## src/rtl/fifo_pkg.sv

```systemverilog
// Shared types and defaults for the synchronous FIFO controller.
// Holds the status-flag bundle and the occupancy-to-flag decoder.
package fifo_pkg;

    localparam int DEF_DATA_WIDTH = 8;
    localparam int DEF_ADD_WIDTH  = 4;

    typedef struct packed {
        logic full;
        logic empty;
        logic almost_full;
        logic almost_empty;
    } fifo_status_t;

    localparam fifo_status_t RESET_STATUS = '{
        full:         1'b0,
        empty:        1'b1,
        almost_full:  1'b0,
        almost_empty: 1'b1
    };

    function automatic fifo_status_t decode_status(
        input int cnt,
        input int depth,
        input int af,
        input int ae
    );
        fifo_status_t s;
        s.full         = (cnt == depth);
        s.empty        = (cnt == 0);
        s.almost_full  = (cnt >= af);
        s.almost_empty = (cnt <= ae);
        return s;
    endfunction

endpackage

```

## src/rtl/RegFile.sv

```systemverilog
// Register-file storage: synchronous write, asynchronous read.
// Contents are intentionally not reset.
module RegFile #(
    parameter int DATA_WIDTH = 8,
    parameter int ADD_WIDTH  = 4
) (
    input  logic                  clk,
    input  logic                  w_en,
    input  logic [ADD_WIDTH-1:0]  w_addr,
    input  logic [DATA_WIDTH-1:0] w_data,
    input  logic [ADD_WIDTH-1:0]  r_addr,
    output logic [DATA_WIDTH-1:0] r_data
);

    localparam int DEPTH = 2 ** ADD_WIDTH;

    logic [DATA_WIDTH-1:0] mem [DEPTH];

    always_ff @(posedge clk) begin
        if (w_en) begin
            mem[w_addr] <= w_data;
        end
    end

    assign r_data = mem[r_addr];

endmodule

```

## src/rtl/sync_fifo_ctrl.sv

```systemverilog
// Synchronous FIFO controller around one RegFile used as a ring buffer.
// Define FIFO_ERR_FLAGS_EN to add sticky overflow/underflow flags with err_clr.
module sync_fifo_ctrl
    import fifo_pkg::*;
#(
    parameter int DATA_WIDTH = DEF_DATA_WIDTH,
    parameter int ADD_WIDTH  = DEF_ADD_WIDTH,
    parameter int AF_LEVEL   = 2 ** ADD_WIDTH - 2,
    parameter int AE_LEVEL   = 2
) (
    input  logic                  clk,
    input  logic                  rst,
`ifdef FIFO_ERR_FLAGS_EN
    input  logic                  err_clr,
    output logic                  overflow,
    output logic                  underflow,
`endif
    input  logic                  wr_en,
    input  logic [DATA_WIDTH-1:0] wr_data,
    input  logic                  rd_en,
    output logic [DATA_WIDTH-1:0] rd_data,
    output logic                  rd_valid,
    output logic                  full,
    output logic                  empty,
    output logic                  almost_full,
    output logic                  almost_empty,
    output logic [ADD_WIDTH:0]    count
);

    localparam int DEPTH = 2 ** ADD_WIDTH;
    localparam logic [ADD_WIDTH:0] ONE = 1;

    logic [ADD_WIDTH:0]    wr_ptr;
    logic [ADD_WIDTH:0]    rd_ptr;
    logic [ADD_WIDTH:0]    count_q;
    logic [ADD_WIDTH:0]    count_d;
    fifo_status_t          status_q;
    logic                  wr_acc;
    logic                  rd_acc;
    logic [DATA_WIDTH-1:0] r_data;

    // Acceptance is gated by registered flags only.
    assign wr_acc = wr_en & ~status_q.full;
    assign rd_acc = rd_en & ~status_q.empty;

    RegFile #(
        .DATA_WIDTH (DATA_WIDTH),
        .ADD_WIDTH  (ADD_WIDTH)
    ) u_regfile (
        .clk    (clk),
        .w_en   (wr_acc),
        .w_addr (wr_ptr[ADD_WIDTH-1:0]),
        .w_data (wr_data),
        .r_addr (rd_ptr[ADD_WIDTH-1:0]),
        .r_data (r_data)
    );

    always_comb begin
        count_d = count_q;
        unique case (1'b1)
            (wr_acc & ~rd_acc): count_d = count_q + ONE;
            (rd_acc & ~wr_acc): count_d = count_q - ONE;
            default: ;
        endcase
    end

    always_ff @(posedge clk or posedge rst) begin
        if (rst) begin
            wr_ptr   <= '0;
            rd_ptr   <= '0;
            count_q  <= '0;
            status_q <= RESET_STATUS;
            rd_data  <= '0;
            rd_valid <= 1'b0;
        end else begin
            if (wr_acc) begin
                wr_ptr <= wr_ptr + ONE;
            end
            if (rd_acc) begin
                rd_ptr  <= rd_ptr + ONE;
                rd_data <= r_data;
            end
            rd_valid <= rd_acc;
            count_q  <= count_d;
            // Flags are registered alongside the count they describe.
            status_q <= decode_status(int'(count_d), DEPTH,
                                      AF_LEVEL, AE_LEVEL);
        end
    end

    assign count        = count_q;
    assign full         = status_q.full;
    assign empty        = status_q.empty;
    assign almost_full  = status_q.almost_full;
    assign almost_empty = status_q.almost_empty;

`ifdef FIFO_ERR_FLAGS_EN
    // A new error event takes priority over a clear in the same cycle.
    always_ff @(posedge clk or posedge rst) begin
        if (rst) begin
            overflow  <= 1'b0;
            underflow <= 1'b0;
        end else begin
            overflow  <= (wr_en & status_q.full) |
                         (overflow & ~err_clr);
            underflow <= (rd_en & status_q.empty) |
                         (underflow & ~err_clr);
        end
    end
`endif

endmodule

```

## config.mk

```make
export PLATFORM = asap7
export DESIGN_NAME = sync_fifo_ctrl
export DESIGN_NICKNAME = d
export VERILOG_FILES = /design/src/rtl/fifo_pkg.sv /design/src/rtl/RegFile.sv /design/src/rtl/sync_fifo_ctrl.sv
export SDC_FILE = /design/constraint.sdc
export NUM_CORES = 1
export LEC_CHECK = 0
export ABC_AREA = 1
export BUFFER_PORTS_ARGS = -buffer_cell BUFx2_ASAP7_75t_R
export CAP_MARGIN = 20
export CELL_PAD_IN_SITES_DETAIL_PLACEMENT = 1
export CELL_PAD_IN_SITES_GLOBAL_PLACEMENT = 1
export CORE_MARGIN = 1.5
export CORE_UTILIZATION = 50
export CORNER = WC
export DETAILED_ROUTE_END_ITERATION = 16
export PLACE_DENSITY_LB_ADDON = 0.05
export RECOVER_POWER = 25
export SLEW_MARGIN = 20
export SYNTH_ARGS = -nofsm -noshare
export SYNTH_HDL_FRONTEND = slang
export SYNTH_SLANG_ARGS = --single-unit
export TNS_END_PERCENT = 50
```

## constraint.sdc

```tcl
# times in ps, capacitances in fF
create_clock -name clk -period 650 [get_ports clk]
set_input_delay 65 -clock clk [delete_from_list [all_inputs] [get_ports clk]]
set_output_delay 65 -clock clk [all_outputs]
set_load 3 [all_outputs]
```

==> results.md, run 1 <==
* Footprint of the multi-input gates at 54.9 um2
* DRT iter0 DRCs at 100
* Synth cell count leaders: OAI21x1, DFFHQNx1, NAND2x1
* Leakage at 1.31 uW
* TNS Setup at 0 ps
* DP Wirelength at 1680 um
* PortBufs at 29
* Unrepaired setup endpoints after global routing: no
* Final #Nets at 925
* Top-count cell post-synth: OAI21x1
* Synth cell types at 30
* Top Ports at 30
* TritonCTS clock tree: done
* WL/cell at 2.26 um
* CP delay by family, top: adder cells
* Outcome: complete, but fails checks
* Peak Freq at 1690 MHz
* Relative slew slack at -27.1%
* Fraction of registers with async set/reset at 16.9%
* GRT overflow at 0
* Die Wd at around 18 um
* Die ar. at between 300 and 400 um2
* Max Fanout on Critical Path at 5
* Worst-Margin Slew at 407 ps
* Yosys reg bits at 154
* Seq/Total Area, Yosys at 41.2%
* Routed wire length at 2340 um
* Vias at approximately 7200
* Register area at 47.2 um2
* Clk_skew at 9.54 ps
* H-tree depth at 4
* Clock Tree Buf Depth at 2
* WL M2 at between 900 and 1000 um
* Core Box Area at between 200 and 250 um2
* Failing checks: slew limit
* Antenna diodes at 0
* Number of global-route vias before repair at around 7000
* Crit share post-route at between 90 and 100%
* Finished Layout Cells at 1034
* Setup Viol. Count Final at 0
* Worst skew pair latency at 127 ps
* Setup crit end kind: register
* Clk sink count at 154
* Worst-path clk slew at 28 ps
* Fill cells at 1523
* DRC Markers at 0
* Root Buffer: BUFx4
* Die H at 18.1 um
* GRT Resource Usage Total at between 8 and 9%
* Syn Inst Count at 859
* Worst Path Required at 751 ps
* CP arrival at between 600 and 700 ps
* Synth area leader: DFFHQNx1
* Cells along the critical path: NAND2x1, INVx1, NAND2x1, INVx1, FAx1, INVx1, FAx1, NAND2x1, NAND2x1, INVx1, NAND2x1, OAI21x1
* Slew Limit Fails at 86
* WL M4 at between 100 and 150 um
* Largest net degree at the start of global routing at 41
* YS warnings at 1
* Hold Fails Final Rpt at 0
* Setup crit start kind: register
* Drt first pass iters at 3
* Syn_area_per_cell at 0.133 um2
* Slowest cell on the critical path: DFFASRHQNx1
* Post-CTS Setup Inserts at 0
* TritonCTS Buffers at 17
* PD cells at 10400 nW/um2
* Top cell type's share of synthesized area at 32.6%
* Synth Flop Type: DFFHQNx1
* Starting Density at 51.2%
* M3 routed WL at 1250 um
* Row count at 55
* Synth top area cells: DFFHQNx1, OAI21x1, NAND2x1, AOI21x1, DFFASRHQNx1
* DR vias/cell at about 7
* Min cycle time layout at around 590 ps
* RePlAce Congestion at 0.534
* WP buf/inv at 4
* Post-route ant nets at 0
* Peak VDD IR at 2920 uV
* Min-Delay Path Class: input port to register
* First-pass GRT wire length at roughly 3700 um
* Max-cap viol count at 0
* Slowest Stage Delay on Critical Path at 99 ps
* Dpl cells at about 990
* Share of cells above drive strength 1 at 15.6%
* Most used cell, CP: NAND2x1
* Syn-to-layout area delta at 8.75%
* Post-Syn Area at 114 um2
* Crit path kind: register to register
flip-flops by register name, indices dropped and copies added, names as in the netlist:
signal,flops
count,5
empty,1
rd_data,8
almost_full,1
full,1
u_regfile.mem,128
almost_empty,1
rd_valid,1
wr_ptr,4
rd_ptr,4
metal layers:
metal / global-route usage (%) / vias up / share of wire [%]
M2: 19.8 / 4149 / 40
M5: 1.42 / 0 / 1.4
M6: 0 / 0 / 0
M4: 2.02 / 42 / 4.9
M7: 0 / - / 0
M3: 19.7 / 225 / 54
M1: - / 2808 / -
layout by cell type (no fill, tap or decap), types with 2 or more instances in the layout:
cell	instances
OAI21x1	151
DFFHQNx1	128
NAND2x1	127
INVx1	119
AOI21x1	88
BUFx2	47
NOR2x1	34
DFFASRHQNx1	26
TIEHIx1	26
AO21x1	24
AND2x2	19
AND3x1	17
AOI22x1	16
BUFx10	16
BUFx4f	12
OR3x1	10
XOR2x2	9
NAND3x1	8
BUFx6f	8
BUFx3	8
INVx3	5
NOR3x1	4
INVx5	3
INVx6	3
INVx2	2
NOR2x2	2
FAx1	2
BUFx24	2
stage by stage:
step	utilization (%)	area [um2]	power, uW	setup WS (ps)	hold slack, ps
2_1_floorplan	-	116	1000	97.0	72.9
3_3_place_gp	51.7	116	1070	94.2	75.9
3_5_place_dp	52.3	117	1080	71.4	76.5
4_1_cts	55.0	123	1300	68.0	1.71
5_1_grt	55.6	124	1340	22.2	19.1
6_report	55.6	124	1290	59.8	22.6
where the power goes:
part | internal [uW] | leakage, uW | total, uW | switching (uW)
logic | 223 | 0.737 | 555 | 332
registers | 430 | 0.465 | 521 | 90.3
clock network | 119 | 0.111 | 215 | 96.4
total | 771 | 1.31 | 1290 | 519
cell families after synthesis:
| family | count (synthesis) | synth area share, % |
|---|---|---|
| compound gates | 281 | 28.4 |
| xor+xnor | 10 | 1.40 |
| fa+ha+maj | 2 | 0.357 |
| buf+inv | 189 | 10.6 |
| flops | 154 | 41.2 |
| other cells | 1 | 0.0382 |
| simple gates | 222 | 18.0 |
worst reg2reg max path: stages, from the launching register on:
cell         delay, ps
DFFASRHQNx1         99
NAND2x1             33
INVx1               36
NAND2x1             37
INVx1               39
FAx1                65
INVx1               37
FAx1                94
NAND2x1             35
NAND2x1             24
INVx1               25
NAND2x1             19
OAI21x1             20
what timing repair did:
| item | CTS | global route |
|---|---|---|
| endpoints found under the hold margin | 25 | 2 |
| hold buffers | 2 | 2 |
| resized for setup | 0 | 0 |
final timing paths:
path,slack [ps],cells after the start,startpoint,end
max,60,12,empty,almost_full
min,23,2,wr_data[7],u_regfile.mem[3][7]
max reg2reg,60,12,empty,almost_full
min reg2reg,76,1,u_regfile.mem[7][5],u_regfile.mem[7][5]
max in group asynchronous,416,3,rst,almost_empty
min in group asynchronous,75,3,rst,full
area by class of cell:
cell class / count / area share, %
flip-flops and latches: 154 / 37.9
clock buffers: 19 / 3.41
inverters: 121 / 4.27
clock inverters: 13 / 1.34
repair buffers: 76 / 5.47
well taps: 110 / 2.58
tie cells: 26 / 0.913
multi-input cells: 515 / 44.1
(Power assumes the default switching activity.)
==> run 2, diff against run 1 <==
ABC_AREA = default   (was 1)
CTS_CLUSTER_SIZE = 28   (was default)
==> run 2 against run 1 <==
Against the previous run: the run now ends clean; clock-buffer cell count rose by 3; final cell count fell by 7.4%; sequential power fell by 4.8%; sequential cell count did not move; setup slack got worse by 8.8 ps; sequential share of layout area rose by 2.6 points; fmax fell by 1.5%; critical path type unchanged.
==> results.md, run 2 <==
* Outcome: complete, no violations
* Core Box Area at 209 um2
* Post-Syn Area at between 100 and 150 um2
* Pwr Total at 1320 uW
* Unrepaired setup endpoints after global routing: no
* RePlAce Congestion at 0.585
* Worst skew pair latency at approximately 130 ps
* YS warnings at 1
* Worst setup startpoint: empty
* Leakage at roughly 1.2 uW
* Routed wire length at 2190 um
* Setup crit end kind: register
* Largest net degree at the start of global routing at 51
* DRC Markers at 0
* Row count at 53
* Root Buffer: BUFx4
* Final #Nets at 853
* WP buf/inv at 4
* Die ar. at 313 um2
* Top cell type's share of synthesized area at 34.6%
* Slowest Stage Delay on Critical Path at 107 ps
* Syn-to-layout area delta at 8.20%
* Vias at 6831
* Syn Inst Count at between 800 and 900
* Starting Density at 51.5%
* Top reg by flops: u_regfile.mem
* Peak VDD IR at ~2900 uV
* Crit path kind: register to register
* Max Fanout on Critical Path at 14
* Max reg flops at 128
* Syn_area_per_cell at 0.133 um2
* Most common cell after layout, fill and taps aside: OA21x2
* Clock Tree Buf Depth at 2
* Setup Viol. Count Final at 0
* Synth area leader: DFFHQNx1
* Synth Flop Type: DFFHQNx1
* Hold Fails Final Rpt at 0
* Post-route ant nets at 0
* Reg2Reg Depth at 12
* Clk_skew at between 9 and 10 ps
* Cells along the critical path: NAND2x2, INVx4, AND2x4, FAx1, INVx1, FAx1, BUFx3, BUFx3, AND3x1, AOI21x1, AO32x1, NOR2x1
* Worst-path clk slew at 26 ps
* R2R Path End: full
* Fraction of registers with async set/reset at between 10% and 20%
* CP arrival at between 700 and 800 ps
* Setup crit start kind: register
* Synth cell count leaders: OA21x2, DFFHQNx1, NAND2x1
* PD cells at 11300 nW/um2
* Design Area, Final at 117 um2
* Slew Limit Fails at 0
* First-pass GRT wire length at 3430 um
* TritonCTS Buffers at 17
* Drt first pass iters at 4
* Relative slew slack at approximately a quarter
* Most frequent cells in the layout: OA21x2, DFFHQNx1, NAND2x1
* GRT Resource Usage Total at under 10%
* GRT overflow at 0
* Top Ports at 30
* Peak Freq at 1670 MHz
* PortBufs at 29
* Die H at 17.7 um
* DRT iter0 DRCs at 104
* DR vias/cell at 7.13
* Max-cap viol count at 0
* Seq/Total Area, Yosys at approximately 44%
* Yosys reg bits at 154
* Top-count cell post-synth: OA21x2
* Min cycle time layout at 599 ps
* Worst Path Required at 761 ps
* Synth top area cells: DFFHQNx1, OA21x2, NAND2x1, DFFASRHQNx1, AO21x1
* TritonCTS clock tree: done
* TNS Setup at 0 ps
* WL/cell at 2.28 um
* Worst r2r src: empty
* H-tree depth at 4
* Share of cells above drive strength 1 at 32.4%
* Post-DP Area at 109 um2
* CP delay by family, top: adder cells
* Slowest cell on the critical path: DFFASRHQNx1
* Number of global-route vias before repair at 6518
* Reg2Reg Setup Slack at 51 ps
* DP Wirelength at approximately 1500 um
* Min-Delay Path Class: input port to asynchronous set/reset pin
* Crit share post-route at a little over 90%
* Synth cell types at 39
* Antenna diodes at 0
* Clk sink count at between 150 and 200
* Worst-Margin Slew at 238 ps
* Die Wd at 17.7 um
## run 2: logic make-up (layout without fill, tap and decap cells)
family	after synthesis	count (layout)	synth area share, %
xor+xnor	11	11	1.66
buf+inv	154	172	9.47
fa+ha+maj	2	2	0.379
simple gates	229	229	19.5
other cells	1	26	0.0406
compound gates	258	258	25.2
flops	154	154	43.8
## run 2: repair_timing
item / CTS / global route
endpoints found under the setup margin: 0 / 2
hold buffers: 1 / 0
setup buffers: 0 / 2
hold endpoints to repair: 1 / 0
gates resized for setup: 0 / 0
## run 2: worst max path at each step
stage / to / slack [ps] / cells after the start
detailed placement: full / 16 / 10
global route: full / 27 / 12
global placement: full / 34 / 10
CTS: full / 9 / 10
finish: full / 51 / 12
floorplan: empty / 47 / 10
## run 2: worst min-delay path: stages
cell and delay [ps]:
BUFx2 23, INVx1 10, BUFx2 83
## run 2: metrics by stage
stage                     utilization, %  hold slack, ps  cells  setup slack (ps)
final                               55.7            6.86    958              51.0
after global routing                55.7            3.36    958              26.9
after CTS                           55.3            7.28    950              8.78
after detailed placement            52.0            97.2    917              16.5
after global placement              51.9            97.2    915              34.1
after floorplan                        -            77.7    834              46.6
## run 2: routing by layer
layer,routed length (um),global-route usage (%)
M6,0,0
M2,894,19.1
M7,0,0
M5,23,1.72
M3,1140,18.2
M4,133,1.90
## run 2: final cells by class
cell class	count	area [um2]
flip-flops and latches	154	47.2
repair buffers	48	4.02
fillers	1435	92.8
clock buffers	22	5.32
well taps	106	3.09
multi-input cells	500	50.3
clock inverters	10	1.44
tie cells	26	1.14
inverters	92	4.13
## run 2: where the power goes
group	internal [uW]	switching [uW]	leakage [uW]	total (uW)
Sequential	421	74.7	0.468	496
Combinational	308	270	0.636	578
Clock	146	95.1	0.132	241
Total	875	439	1.24	1320
==> run 3, diff against run 2 <==
CORE_UTILIZATION = 35   (was 50)
HOLD_SLACK_MARGIN = 8.0   (was default)
==> run 3 against run 2 <==
Against the previous run: sequential share of layout area increased by 0.30 points; non-clock buffer count down 1; clock power decreased by 12%; sequential power about the same; clock skew down 0.26 ps; core utilization is 17 points lower; critical endpoint unchanged; largest power group unchanged.
==> results.md, run 3 (same netlist as run 2, synthesis figures left out) <==
* Psw at 432 uW
* DR vias/cell at ~7
* Switch share at 33.7%
* Antenna diodes at 0
* CP arrival at 719 ps
* Worst skew pair latency at roughly 130 ps
* Root Buffer: BUFx4
* Worst setup startpoint: empty
* First-pass GRT wire length at 3670 um
* Worst setup slack after layout at approximately 27 ps
* Clk sink count at 154
* Leakage at approximately 1.2 uW
* Starting Density at 35.6%
* DP Wirelength at 1640 um
* H-tree depth at 4
* Power Internal at roughly 850 uW
* Clock Tree Buf Depth at 2
* Peak VDD IR at 1980 uV
* Finished Layout Cells at between 900 and 1000
* Crit share post-route at a little over nine tenths
* WL M2 at 1090 um
* Number of global-route vias before repair at 6569
* Syn-to-layout area delta at 7.40%
* Dpl cells at 936
* Setup crit end kind: register
* Hold Startpoint: wr_data[2]
* Most common cell after layout, fill and taps aside: OA21x2
* Worst-Margin Slew at 236 ps
* Unrepaired setup endpoints after global routing: no
* Post-DP Area at about 110 um2
* Routed wire length at 2390 um
* Largest net degree at the start of global routing at just under 60
* Relative slew slack at a little over a quarter
* Hold Fails Final Rpt at 0
* Logic pwr share at 44.7%
* Top reg by flops: u_regfile.mem
* Max-cap viol count at 0
* Worst Path Required at 746 ps
* Final core utilization at 38.3%
* Crit path kind: register to register
* Peak Freq at 1610 MHz
* Die H at 20.5 um
* Vias at 6822
* Row count at 64
* Max reg flops at approximately 130
* Post-place setup slack at 12.3 ps
* Min cycle time layout at 623 ps
* Setup crit start kind: register
* GRT Resource Usage Total at 6.94%
* Setup Viol. Count Final at 0
* PD cells at about 11000 nW/um2
* Drt first pass iters at 3
* Post-route ant nets at 0
* Outcome: complete, no violations
* Worst-path clk slew at about 25 ps
* M3 routed WL at 1170 um
* DRC Markers at 0
* TNS Setup at 0 ps
* TritonCTS Buffers at 17
* Max Fanout on Critical Path at 14
* Die Wd at 20.5 um
* Final #Nets at between 800 and 900
* Clock network power share at 16.4%
* Clk_skew at 9.40 ps
* Min-Delay Path Class: input port to register
* GRT overflow at 0
* Die ar. at between 400 and 500 um2
* Design Area, Final at 116 um2
* Share of cells above drive strength 1 at 32.2%
* Core Box Area at ~300 um2
* RePlAce Congestion at 0.533
* Sequential share of power at 38.9%
* Slew Limit Fails at 0
* DRT iter0 DRCs at approximately 180
* WL/cell at 2.44 um
* PortBufs at 29
* WL M4 at 99 um
* Most frequent cells in the layout: OA21x2, DFFHQNx1, NAND2x1
* TritonCTS clock tree: done
* Worst r2r src: empty
* Top Ports at 30
[run 3: stage by stage]
step,hold slack [ps],total power [uW]
2_1_floorplan,77.7,1020
3_3_place_gp,97.5,1070
3_5_place_dp,97.2,1080
4_1_cts,12.5,1290
5_1_grt,8.11,1340
6_report,11.3,1280
[run 3: power groups by stage]
stage                     Combinational [uW]  Sequential [uW]  Clock (uW)
after floorplan                          530              493           0
after global placement                   567              505           0
after detailed placement                 572              507           0
after CTS                                575              499         213
after global routing                     607              507         222
final                                    573              499         211
[run 3: layout make-up]
| type | count | area (um2) |
|---|---|---|
| Tie cell | 26 | 1.14 |
| Inverter | 92 | 4.13 |
| Clock inverter | 8 | 0.656 |
| Sequential cell | 154 | 47.2 |
| Clock buffer | 24 | 4.77 |
| Multi-Input combinational cell | 500 | 50.3 |
| Tap cell | 128 | 3.73 |
| Timing Repair Buffer | 47 | 3.86 |
| Fill cell | 1748 | 187 |
[run 3: final timing paths]
check / end / slack [ps] / cells after the start
max: full / 27 / 11
min: u_regfile.mem[15][2] / 11 / 2
max reg2reg: full / 27 / 11
min reg2reg: u_regfile.mem[11][1] / 98 / 2
max in group asynchronous: wr_ptr[1] / 482 / 5
min in group asynchronous: almost_full / 19 / 4
[run 3: timing repair]
item / CTS / global route
setup buffers: 0 / 1
setup endpoints to repair: 0 / 2
endpoints found under the hold margin: 9 / 0
hold buffers: 4 / 0
gates resized for setup: 0 / 0
[run 3: metal layers]
| metal | up-vias | share of wire, % | global-route usage (%) |
|---|---|---|---|
| M5 | 0 | 1.3 | 1.31 |
| M4 | 29 | 4.1 | 1.72 |
| M3 | 194 | 49 | 14.2 |
| M1 | 2700 | - | - |
| M2 | 3899 | 46 | 16.3 |
| M7 | - | 0 | 0 |
| M6 | 0 | 0 | 0 |
[run 3: worst max-delay path, stage by stage (launching register included)]
cell	delay (ps)
DFFASRHQNx1	107
NAND2x2	37
INVx4	27
AND2x4	40
FAx1	39
INVx1	38
FAx1	88
BUFx3	50
AND5x1	63
NOR2x1	21
AO32x1	59
NOR2x1	22
